===== src/rtl/instr_fetch_ctrl.sv =====
// Instruction fetch sequencer.
// Reads the boot PC from the reset vector at addresses 0/1. It then walks the
// instruction memory and assembles one-word and two-word (opcode + immediate)
// instructions for decode. Stall freezes everything. Redirect restarts fetch
// at a new target and drops any half-assembled instruction.
//
// state     | meaning
// ----------+-----------------------------------------------------------
// BOOT_HI   | reading address 0, latching the upper PC bits of the vector
// BOOT_LO   | reading address 1, forming the boot PC
// FETCH     | reading the first word of an instruction at the fetch PC
// FETCH_IMM | first word held as pending, reading its immediate word

module instr_fetch_ctrl #(
    parameter int WORD_LENGTH   = 16,
    parameter int ADDRESS_SPACE = 21,
    parameter int IMM_FLAG_BIT  = 0
) (
    input  logic                     clk,
    input  logic                     reset,
    output logic [ADDRESS_SPACE-1:0] mar,
    input  logic [WORD_LENGTH-1:0]   mdr,
    input  logic                     stall,
    input  logic                     redirect,
    input  logic [ADDRESS_SPACE-1:0] redirect_pc,
    output logic [WORD_LENGTH-1:0]   ir,
    output logic [WORD_LENGTH-1:0]   imm,
    output logic [ADDRESS_SPACE-1:0] pc_out,
    output logic                     if_valid
);

    // The reset vector word at address 0 supplies the PC bits above one memory word.
    localparam int UPPER_W = ADDRESS_SPACE - WORD_LENGTH;

    localparam logic [1:0] BOOT_HI   = 2'd0;
    localparam logic [1:0] BOOT_LO   = 2'd1;
    localparam logic [1:0] FETCH     = 2'd2;
    localparam logic [1:0] FETCH_IMM = 2'd3;

    logic [1:0]               state;
    logic [1:0]               state_nxt;
    logic [ADDRESS_SPACE-1:0] fetch_pc;
    logic [ADDRESS_SPACE-1:0] fetch_pc_nxt;
    logic [ADDRESS_SPACE-1:0] fetch_pc_inc;
    logic [UPPER_W-1:0]       boot_upper;
    logic [UPPER_W-1:0]       boot_upper_nxt;
    logic [WORD_LENGTH-1:0]   pend_word;
    logic [WORD_LENGTH-1:0]   pend_word_nxt;
    logic [ADDRESS_SPACE-1:0] pend_pc;
    logic [ADDRESS_SPACE-1:0] pend_pc_nxt;
    logic [WORD_LENGTH-1:0]   ir_nxt;
    logic [WORD_LENGTH-1:0]   imm_nxt;
    logic [ADDRESS_SPACE-1:0] pc_out_nxt;
    logic                     if_valid_nxt;
    logic                     imm_flag;

    // Natural-width add, so the fetch PC wraps from all-ones to zero.
    assign fetch_pc_inc = fetch_pc + ADDRESS_SPACE'(1);
    assign imm_flag     = mdr[IMM_FLAG_BIT];

    // Memory address: fixed vector locations during boot, fetch PC afterwards.
    always_comb begin
        case (state)
            BOOT_HI: mar = '0;
            BOOT_LO: mar = ADDRESS_SPACE'(1);
            default: mar = fetch_pc;
        endcase
    end

    // Next-state and datapath decisions; every register holds unless told otherwise.
    always_comb begin
        state_nxt      = state;
        fetch_pc_nxt   = fetch_pc;
        boot_upper_nxt = boot_upper;
        pend_word_nxt  = pend_word;
        pend_pc_nxt    = pend_pc;
        ir_nxt         = ir;
        imm_nxt        = imm;
        pc_out_nxt     = pc_out;
        if_valid_nxt   = if_valid;

        case (state)
            BOOT_HI: begin
                boot_upper_nxt = mdr[UPPER_W-1:0];
                state_nxt      = BOOT_LO;
            end
            BOOT_LO: begin
                fetch_pc_nxt = {boot_upper, mdr};
                state_nxt    = FETCH;
            end
            default: begin
                if (redirect) begin
                    // Redirect wins over stall. A pending first word is simply
                    // forgotten, because FETCH never looks at it again.
                    fetch_pc_nxt = redirect_pc;
                    state_nxt    = FETCH;
                    if_valid_nxt = 1'b0;
                end else if (!stall) begin
                    fetch_pc_nxt = fetch_pc_inc;
                    if (state == FETCH_IMM) begin
                        ir_nxt       = pend_word;
                        imm_nxt      = mdr;
                        pc_out_nxt   = pend_pc;
                        if_valid_nxt = 1'b1;
                        state_nxt    = FETCH;
                    end else if (imm_flag) begin
                        pend_word_nxt = mdr;
                        pend_pc_nxt   = fetch_pc;
                        if_valid_nxt  = 1'b0;
                        state_nxt     = FETCH_IMM;
                    end else begin
                        ir_nxt       = mdr;
                        imm_nxt      = '0;
                        pc_out_nxt   = fetch_pc;
                        if_valid_nxt = 1'b1;
                    end
                end
            end
        endcase
    end

    // Sequencer state: FSM, fetch PC, boot vector upper bits, pending first word.
    always_ff @(posedge clk or negedge reset) begin
        if (!reset) begin
            state      <= BOOT_HI;
            fetch_pc   <= '0;
            boot_upper <= '0;
            pend_word  <= '0;
            pend_pc    <= '0;
        end else begin
            state      <= state_nxt;
            fetch_pc   <= fetch_pc_nxt;
            boot_upper <= boot_upper_nxt;
            pend_word  <= pend_word_nxt;
            pend_pc    <= pend_pc_nxt;
        end
    end

    // Decode-facing output register (IF/ID handoff).
    always_ff @(posedge clk or negedge reset) begin
        if (!reset) begin
            ir       <= '0;
            imm      <= '0;
            pc_out   <= '0;
            if_valid <= 1'b0;
        end else begin
            ir       <= ir_nxt;
            imm      <= imm_nxt;
            pc_out   <= pc_out_nxt;
            if_valid <= if_valid_nxt;
        end
    end

endmodule


===== config.mk =====
export PLATFORM = asap7
export DESIGN_NAME = instr_fetch_ctrl
export DESIGN_NICKNAME = d
export VERILOG_FILES = /design/src/rtl/instr_fetch_ctrl.sv
export SDC_FILE = /design/constraint.sdc
export NUM_CORES = 1
export LEC_CHECK = 0
export BUFFER_PORTS_ARGS = -buffer_cell BUFx2_ASAP7_75t_R
export CAP_MARGIN = 5
export CORE_MARGIN = 1
export CORE_UTILIZATION = 55
export CORNER = TC
export DETAILED_ROUTE_END_ITERATION = 8
export PLACE_DENSITY = 0.79
export SYNTH_ARGS = -nofsm -noshare
export SYNTH_HDL_FRONTEND = slang
export SYNTH_SLANG_ARGS = --single-unit

===== constraint.sdc =====
# times in ps, capacitances in fF
create_clock -name clk -period 530 [get_ports clk]
set_clock_uncertainty 10 [all_clocks]
set_input_delay 106 -clock clk [delete_from_list [all_inputs] [get_ports clk]]
set_output_delay 106 -clock clk [all_outputs]
set_load 0.5 [all_outputs]

==> impl_metrics.tcl, run 1 <==
set metrics [dict create \
    grt_pass1_vias 6143 \
    vias 6811 \
    die_height_um 14.8 \
    gp_congestion 0.575 \
    r2r_setup_slack_ps 94 \
    grt.overflow.total 0 \
    synthFlopType "DFFASRHQNx1" \
    cts_tree "built" \
    min_period_over_period_pct 88.7 \
    ctsHoldBuffers 0 \
    yosysSeqAreaShare_pct 50.3 \
    timing.final.ws_setup_ps 59.7 \
    placed_area_um2 103 \
    finalHoldViolCount 0 \
    min_path_cells 2 \
    fill_cells 799 \
    synth.cell_area_um2 89.7 \
    yosys_warnings 1 \
    startpoint_type "register" \
    numPortBuffers 115 \
    insertion_delay_ps 86 \
    clock_sinks 119 \
    outcome "finished clean" \
    num_rows 46 \
    finalSetupViolCount 0 \
    ys_types 29 \
    fin_area_um2 108 \
    postCtsSetupBuffers 0 \
    hold_start "mdr[12]" \
    root_buffer "BUFx4" \
    syn_inst 621 \
    drive_gt1_share_pct 29.1 \
    clk_pin_slew_ps 14 \
    max_cap_viol_count 0 \
    via_per_inst 7.30 \
    cts_buffers 17 \
    syn_area_per_cell_um2 0.144 \
    slew_viol_final 0 \
    start_util_pct 56.9 \
    grt_pass1_wl_um 3170 \
    r2r_start "state[1]$_DFFE_PN0P_" \
    r2r_end "pend_word[13]$_DFFE_PN0P_" \
    cellPowerDensity_nw_per_um2 7360 \
    path_class "reg2out" \
    final_antenna_net_count 0 \
    tightest_slew_ps 235 \
    grt_util_all_layers_pct 11.7 \
    register_area_um2 45.1 \
    synth.top_cell.area_share_pct 50.3 \
    n_antenna_cell 0 \
    crit_fanout 28 \
    routed_wl_um 2030 \
    rsz0062_at_grt "no" \
    maxSlewHeadroom_pct 26.5 \
    layout_min_cycle_time_ps 470 \
    yosys.area.top_type "DFFASRHQNx1" \
    worstPathRequired_ps 414 \
    post_drt_wl_per_cell_um 2.18 \
    cellLeakagePower_nw 71.7 \
    ff2ff_path_depth 6 \
    synth.area.top_cells "DFFASRHQNx1 (50%), NAND2x1 (6.5%), AO21x1 (5.8%), OA211x2 (5.2%), NOR2x1 (4.3%)" \
    dieArea_um2 218 \
    dpl.hpwl_um 1470 \
    nets 870 \
    drc_errors 0 \
    async_reset_ff_share_pct 100 \
    core_um2 158 \
    multi_input_area_um2 36.6 \
    synth.most_common_cell "DFFASRHQNx1" \
    syn_to_final_growth_pct 20.6 \
    pin_count 116 \
    cts_max_path_buffers 2 \
    fmax_ghz 2.13 \
    hold_path.class "in2reg" \
    cts_max_level 4 \
    fp.dieW_um 14.8 \
    synth-seq-cells 119 \
    first_iter_violations 217 \
    ir_drop_uv 2050 \
    place_ws_ps 103 \
    crit_arrival_ps 354 \
    cts_resized 0 \
    final.setup.tns_ps 0 \
    firstDrtPassIters 4 \
    synth_common_cells "DFFASRHQNx1 (119), INVx1 (85), NAND2x1 (67)" \
    endpoint_kind "output pin" \
    grt_max_degree 73 \
    hold_end "pend_word[12]$_DFFE_PN0P_" \
]
-- sequential cells by signal, indices dropped and copies added (netlist names) --
signal      count
if_valid        1
fetch_pc       21
pend_pc        21
imm            16
state           2
pend_word      16
boot_upper      5
pc_out         21
ir             16
-- layout by cell type (no fill, tap or decap), drive strengths merged, types with 16 or more instances in the layout --
cell,Yosys,layout
AOI21,16,16
AO32,32,32
BUF,53,151
TIEHI,1,119
NOR2,44,44
NAND2,67,67
INV,85,89
OA211,40,40
OA21,32,32
OR3,22,22
DFFASRHQN,119,119
AO21,59,59
-- cell type report --
cell class | count | area share, %
clock inverters | 4 | 0.297
inverters | 85 | 3.44
clock buffers | 27 | 4.75
multi-input cells | 363 | 33.9
flip-flops and latches | 119 | 41.7
repair buffers | 124 | 8.66
well taps | 92 | 2.48
tie cells | 119 | 4.81
-- worst max-delay path by stage --
stage / start / endpoint / slack, ps / depth (start not counted)
floorplan: fetch_pc[4]$_DFFE_PN0P_ / fetch_pc[18]$_DFFE_PN0P_ / 211 / 8
global placement: redirect / pend_pc[2]$_DFFE_PN0P_ / 114 / 7
detailed placement: redirect / pend_word[13]$_DFFE_PN0P_ / 103 / 7
CTS: state[1]$_DFFE_PN0P_ / mar[0] / 60 / 4
global route: state[1]$_DFFE_PN0P_ / mar[0] / 44 / 4
finish: state[1]$_DFFE_PN0P_ / mar[0] / 60 / 4
-- where the power goes --
part           internal [mW]  switching (mW)  leakage [nW]
registers              0.282          0.0382          20.8
clock network          0.199           0.107          7.88
logic                 0.0889          0.0815          43.0
total                  0.569           0.227          71.7
-- worst max-delay path, cell delays in order, from the launching register on --
cell and delay [ps]:
DFFASRHQNx1 91, BUFx3 64, NAND2x1 60, OA21x2 32, BUFx2 18
-- metrics by stage --
stage          power (mW)  instances  util [%]  hold WS [ps]
3_5_place_dp        0.493        902      65.2          45.6
2_1_floorplan       0.438        739         -          43.9
4_1_cts             0.797        933      68.6          40.2
5_1_grt             0.818        933      68.6          38.5
6_report            0.796        933      68.6          40.6
3_3_place_gp        0.490        902      65.2          46.0
-- cell families after synthesis --
kind of cell,Yosys count,synth area share [%]
AND/OR/NAND/NOR,160,16.0
AO/OA/AOI/OAI,195,23.4
XOR/XNOR,8,1.46
flip-flops,119,50.3
other,1,0.0488
buffers and inverters,138,8.81
-- layer usage --
layer  GRT usage, %  wire [um]  part of all wire [%]  vias to the layer above
M7                0          0                     0                        -
M6                0          0                     0                        0
M5             3.42         75                   3.7                        0
M4             3.63        261                    13                       98
M3             24.2       1060                    52                      591
M2             26.0        632                    31                     3722
M1                -          -                     -                     2400
(Power assumes the default switching activity.)
==> inputs of run 2 (changes only) <==
--- a/config.mk
+++ b/config.mk
@@ -5,13 +5,16 @@
 export SDC_FILE = /design/constraint.sdc
 export NUM_CORES = 1
 export LEC_CHECK = 0
+export ABC_AREA = 1
 export BUFFER_PORTS_ARGS = -buffer_cell BUFx2_ASAP7_75t_R
 export CAP_MARGIN = 5
+export CORE_ASPECT_RATIO = 0.75
 export CORE_MARGIN = 1
 export CORE_UTILIZATION = 55
 export CORNER = TC
 export DETAILED_ROUTE_END_ITERATION = 8
 export PLACE_DENSITY = 0.79
+export SLEW_MARGIN = 5
 export SYNTH_ARGS = -nofsm -noshare
 export SYNTH_HDL_FRONTEND = slang
 export SYNTH_SLANG_ARGS = --single-unit
==> run 2 against run 1 <==
Die area grew 7.3%. Sequential power grew 7.5%. Via count grew 3.4%. Sequential share of layout area shrank 2.4 points. Register-to-register slack gained 20 ps. Combinational power grew 51%. Maximum frequency grew 10%. Routed wire length shrank 1.1%. Total power grew 13%. Cell count grew 7.6%. Synthesized cell count grew 11%. Final area grew 6.2%.
==> impl_metrics.tcl, run 2 <==
set metrics [dict create \
    outcome "finished clean" \
    cts_max_level 4 \
    layout_min_cycle_time_ps 427 \
    dieArea_um2 234 \
    cp_slowest_cell "DFFASRHQNx1" \
    synth.cell_area_um2 97.0 \
    min_period_over_period_pct 80.6 \
    cts_tree "built" \
    ys_types 32 \
    cts_buffers 17 \
    yosys_warnings 1 \
    worstPathRequired_ps 414 \
    register_area_um2 45.1 \
    gp_congestion 0.584 \
    vias 7042 \
    whs_ps 27.7 \
    slew_viol_final 0 \
    r2r_setup_slack_ps 114 \
    async_reset_ff_share_pct 100 \
    yosys.area.top_type "DFFASRHQNx1" \
    synth-seq-cells 119 \
    ctsHoldBuffers 0 \
    synthFlopType "DFFASRHQNx1" \
    yosysSeqAreaShare_pct 46.5 \
    num_rows 42 \
    drc_errors 0 \
    cp_top_family "flip-flops" \
    firstDrtPassIters 4 \
    synth_compound_area_share_pct 26.2 \
    path_class "reg2out" \
    root_buffer "BUFx4" \
    crit_fanout 13 \
    die_height_um 13.5 \
    grt_max_degree 81 \
    finalHoldViolCount 0 \
    synthSimpleGateAreaFrac_pct 17.0 \
    via_per_inst 7.01 \
    multi_input_area_um2 42.4 \
    crit_buf_inv 1 \
    cts_resized 0 \
    reg.largest.list "fetch_pc: 21 flops, pc_out: 21 flops, pend_pc: 21 flops" \
    grt_pass1_wl_um 3200 \
    grt.overflow.total 0 \
    ir_drop_uv 4560 \
    syn_area_per_cell_um2 0.140 \
    cellLeakagePower_nw 72.9 \
    hold_path.class "in2async" \
    tightest_slew_ps 222 \
    endpoint_kind "output pin" \
    grt_pass1_vias 6338 \
    routed_wl_um 2010 \
    post_drt_wl_per_cell_um 2.00 \
    postCtsSetupBuffers 0 \
    ff2ff_path_depth 6 \
    pin_count 116 \
    crit_path_cell_trace "NOR2x1 -> AO21x1 -> BUFx2" \
    start_util_pct 56.0 \
    n_antenna_cell 0 \
    final_antenna_net_count 0 \
    core_um2 173 \
    maxSlewHeadroom_pct 30.5 \
    r2r_end "pend_pc[1]$_DFFE_PN0P_" \
    cts_max_path_buffers 2 \
    rsz0062_at_grt "no" \
    synthAdderAreaFrac_pct 0 \
    first_iter_violations 155 \
    crit_arrival_ps 311 \
    place_ws_ps 111 \
    synth.area.top_cells "DFFASRHQNx1 (47%), AO21x1 (9.2%), NOR2x1 (8.5%), OAI21x1 (5.8%), INVx1 (5.0%)" \
    dpl.hpwl_um 1450 \
    synth_comb_area_leader "compound AO/OA/AOI/OAI gates" \
    timing.final.ws_setup_ps 103 \
    final_cell_mix "DFFASRHQNx1 (119), TIEHIx1 (119), BUFx2 (116)" \
    fill_cells 874 \
    max_cap_viol_count 0 \
    synth.most_common_cell "DFFASRHQNx1" \
    max_stage_delay_ps 86 \
    synth_xor_area_share_pct 0.511 \
    clock_sinks 119 \
    finalSetupViolCount 0 \
    clk_pin_slew_ps 14 \
    finish.utilization_pct 66.3 \
    insertion_delay_ps 85 \
    r2r_start "state[0]$_DFFE_PN0P_" \
    synth_common_cells "DFFASRHQNx1 (119), INVx1 (110), AO21x1 (102)" \
    grt_util_all_layers_pct 10.7 \
    final.setup.tns_ps 0 \
    syn_to_final_growth_pct 18.5 \
    cp_num_cells 3 \
    numPortBuffers 115 \
    syn_inst 692 \
    fmax_ghz 2.34 \
    synth.top_cell.area_share_pct 46.5 \
    fp.dieW_um 17.3 \
    startpoint_type "register" \
    cellPowerDensity_nw_per_um2 7810 \
    drive_gt1_share_pct 22.9 \
    nets 948 \
]
run 2: cell types whose count changed after synthesis, sizes merged, moves of 25 or more:
cell | previous run | this run
OA211 | 40 | 0
INV | 85 | 114
NAND2 | 67 | 21
AND2 | 5 | 31
NOR2 | 44 | 96
OAI21 | 5 | 48
OA21 | 32 | 7
AO21 | 59 | 102
run 2: final cells by class:
cell class              instances  share of cell area (%)
flip-flops and latches        119                    39.3
tie cells                     119                    4.53
clock inverters                 8                   0.622
well taps                      84                    2.13
inverters                     114                    4.40
repair buffers                125                    8.17
multi-input cells             411                    36.9
clock buffers                  24                    3.92
run 2: metrics by stage:
| step | power (mW) | std cells | cell area (um2) |
|---|---|---|---|
| floorplan | 0.535 | 810 | 102 |
| global placement | 0.601 | 972 | 110 |
| detailed placement | 0.604 | 972 | 110 |
| CTS | 0.899 | 1004 | 115 |
| global route | 0.926 | 1004 | 115 |
| finish | 0.897 | 1004 | 115 |
run 2: worst max-delay path by stage:
stage / endpoint / slack [ps] / from
final: mar[0] / 103 / state[0]$_DFFE_PN0P_
after global placement: ir[12]$_DFFE_PN0P_ / 114 / redirect
after global routing: mar[0] / 90 / state[0]$_DFFE_PN0P_
after CTS: mar[0] / 103 / state[0]$_DFFE_PN0P_
after detailed placement: ir[11]$_DFFE_PN0P_ / 111 / redirect
after floorplan: mar[0] / 224 / state[1]$_DFFE_PN0P_
run 2: power by group:
group | switching (mW) | total [mW] | internal [mW]
Sequential | 0.0393 | 0.344 | 0.305
Clock | 0.117 | 0.297 | 0.180
Combinational | 0.134 | 0.256 | 0.122
Total | 0.290 | 0.897 | 0.607
run 2: cells by family (layout without fill, tap and decap cells):
logic type,count (synthesis),after routing
AOI/OAI and AO/OA,229,229
and+or+nand+nor,179,179
buffers and inverters,161,271
DFF,119,119
xor gates and xnor gates,3,3
other,1,119
run 2: layer usage:
metal | global-route usage [%] | up-vias | wire length (um)
M2 | 26.1 | 3812 | 727
M4 | 3.40 | 81 | 271
M1 | - | 2568 | -
M7 | 0 | - | 0
M6 | 0 | 0 | 0
M3 | 20.3 | 581 | 951
M5 | 2.74 | 0 | 58
run 2: worst register-to-register path, stage delays in order, from the launching register on:
cell         delay (ps)
DFFASRHQNx1          87
INVx2                58
NAND2x2              32
AND2x2               49
AND2x4               64
INVx2                61
AO21x1               35
==> inputs of run 3 (changes only) <==
--- a/config.mk
+++ b/config.mk
@@ -5,12 +5,12 @@
 export SDC_FILE = /design/constraint.sdc
 export NUM_CORES = 1
 export LEC_CHECK = 0
-export ABC_AREA = 1
+export ABC_AREA = 0
 export BUFFER_PORTS_ARGS = -buffer_cell BUFx2_ASAP7_75t_R
 export CAP_MARGIN = 5
 export CORE_ASPECT_RATIO = 0.75
 export CORE_MARGIN = 1
-export CORE_UTILIZATION = 55
+export CORE_UTILIZATION = 52
 export CORNER = TC
 export DETAILED_ROUTE_END_ITERATION = 8
 export PLACE_DENSITY = 0.79
==> constraint.sdc (replaced) <==
# times in ps, capacitances in fF
create_clock -name clk -period 360 [get_ports clk]
set_clock_uncertainty 10 [all_clocks]
set_input_delay 72 -clock clk [delete_from_list [all_inputs] [get_ports clk]]
set_output_delay 72 -clock clk [all_outputs]
set_load 0.5 [all_outputs]
==> run 3 against run 2 <==
First-iteration DRC count is 73% higher. Total power rose by 28%. Core utilization shrank 0.75 points. Register-to-register slack lost 76 ps. Worst hold slack got worse by 20 ps. Global-route usage up 0.43 points.
==> impl_metrics.tcl, run 3 (synthesized netlist as in run 1, its figures left out) <==
set metrics [dict create \
    crit_arrival_ps 266 \
    syn_to_final_growth_pct 22.4 \
    dp_cells 912 \
    r2r_setup_slack_ps 38 \
    min_period_over_period_pct 96.7 \
    dieArea_um2 229 \
    r2r_start "state[1]$_DFFE_PN0P_" \
    numPortBuffers 115 \
    post_drt_wl_per_cell_um 2.20 \
    cts_max_level 4 \
    clock_sinks 119 \
    grt_util_all_layers_pct 11.1 \
    routed_wl_um 2080 \
    path_class "reg2out" \
    ir_drop_uv 4920 \
    num_rows 41 \
    wl_m4_um 284 \
    core_um2 167 \
    max_stage_delay_ps 66 \
    pin_count 116 \
    cellPowerDensity_nw_per_um2 10500 \
    fp.dieW_um 17.2 \
    cellLeakagePower_nw 74.8 \
    slew_viol_final 0 \
    vias 6968 \
    crit_start "state[1]$_DFFE_PN0P_" \
    drt-m2-wl_um 701 \
    nets 892 \
    final_cells 946 \
    cp_slowest_cell "DFFASRHQNx1" \
    rsz0062_at_grt "no" \
    n_antenna_cell 0 \
    ff2ff_path_depth 6 \
    place_ws_ps 30.5 \
    layout_min_cycle_time_ps 348 \
    gp_congestion 0.571 \
    final.setup.tns_ps 0 \
    crit_buf_inv 2 \
    power_mw 1.15 \
    root_buffer "BUFx4" \
    clk_pin_slew_ps 14 \
    grt.overflow.total 0 \
    finalSetupViolCount 0 \
    cts_tree "built" \
    max_cap_viol_count 0 \
    route.m3.wl_um 1010 \
    firstDrtPassIters 4 \
    grt_max_degree 48 \
    reg.largest.list "fetch_pc: 21 flops, pc_out: 21 flops, pend_pc: 21 flops" \
    cp_num_cells 4 \
    endpoint_kind "output pin" \
    final_cell_mix "DFFASRHQNx1 (119), TIEHIx1 (119), BUFx2 (119)" \
    timing.final.ws_setup_ps 12.0 \
    worstPathRequired_ps 278 \
    drive_gt1_share_pct 31.1 \
    grt_pass1_wl_um 3240 \
    fill_cells 876 \
    finalHoldViolCount 0 \
    crit_fanout 22 \
    startpoint_type "register" \
    start_util_pct 53.6 \
    tightest_slew_ps 166 \
    insertion_delay_ps 83 \
    cts_max_path_buffers 2 \
    via_per_inst 7.37 \
    die_height_um 13.4 \
    dpl.hpwl_um 1530 \
    r2r_end "pend_pc[15]$_DFFE_PN0P_" \
    final_antenna_net_count 0 \
    endpoint "mar[0]" \
    drc_errors 0 \
    cp_top_family "flip-flops" \
    outcome "finished clean" \
    crit_path_cell_trace "BUFx6f -> NAND2x2 -> OA21x2 -> BUFx2" \
    grt_pass1_vias 6188 \
    maxSlewHeadroom_pct 48.1 \
    fmax_ghz 2.87 \
    cts_buffers 17 \
    first_iter_violations 268 \
    hold_path.class "in2reg" \
]
==> run 3: cell types whose count changed in the layout (fill, tap and decap cells not counted), moves of 21 or more <==
cell      before  now
AOI211x1      21    0
AND2x2        30    5
NAND2x1       16   66
INVx1        110   85
OR3x1          1   22
OA21x2         7   32
OAI21x1       48    5
OA211x2        0   40
AO21x1       101   58
NOR2x1        94   44
==> run 3: timing repair <==
action                     CTS  global route
hold endpoints to repair     4             0
hold buffers                 1             0
setup buffers                1             0
setup endpoints to repair    1             0
resized for setup            1             0
==> run 3: area by class of cell <==
type / instances / area (um2) / share of cell area, %
repair buffers: 146 / 11.6 / 10.5
well taps: 82 / 2.39 / 2.18
flip-flops and latches: 119 / 45.1 / 41.1
multi-input cells: 363 / 36.7 / 33.4
clock buffers: 26 / 4.59 / 4.19
inverters: 85 / 3.72 / 3.39
tie cells: 119 / 5.21 / 4.74
clock inverters: 6 / 0.452 / 0.412
==> run 3: per-layer routing <==
layer | vias up | GRT usage, % | share of wire, %
M2 | 3767 | 26.0 | 34
M4 | 103 | 3.72 | 14
M1 | 2445 | - | -
M3 | 653 | 21.6 | 49
M5 | 0 | 3.40 | 3.9
M6 | 0 | 0 | 0
M7 | - | 0 | 0
==> run 3: through the flow <==
| stage | instance area [um2] | hold WS, ps | utilization (%) |
|---|---|---|---|
| finish | 110 | 7.53 | 65.5 |
| global route | 110 | 1.58 | 65.5 |
| CTS | 110 | 4.83 | 65.5 |
| detailed placement | 104 | 47.1 | 62.4 |
| global placement | 104 | 45.7 | 62.4 |
| floorplan | 94.8 | 40.8 | - |
==> run 3: power by group <==
group          switching [mW]  internal (mW)  leakage, nW
Combinational           0.132          0.138         46.9
Clock                   0.160          0.261         7.12
Sequential             0.0460          0.414         20.8
==> run 3: worst min path at each step <==
stage	startpoint	end	slack [ps]	cells after the start
floorplan	reset	boot_upper[0]$_DFFE_PN0P_	41	0
global placement	pend_word[0]$_DFFE_PN0P_	pend_word[0]$_DFFE_PN0P_	46	1
detailed placement	pend_word[0]$_DFFE_PN0P_	pend_word[0]$_DFFE_PN0P_	47	1
finish	mdr[11]	pend_word[11]$_DFFE_PN0P_	8	2
CTS	mdr[13]	pend_word[13]$_DFFE_PN0P_	5	2
global route	mdr[13]	pend_word[13]$_DFFE_PN0P_	2	2
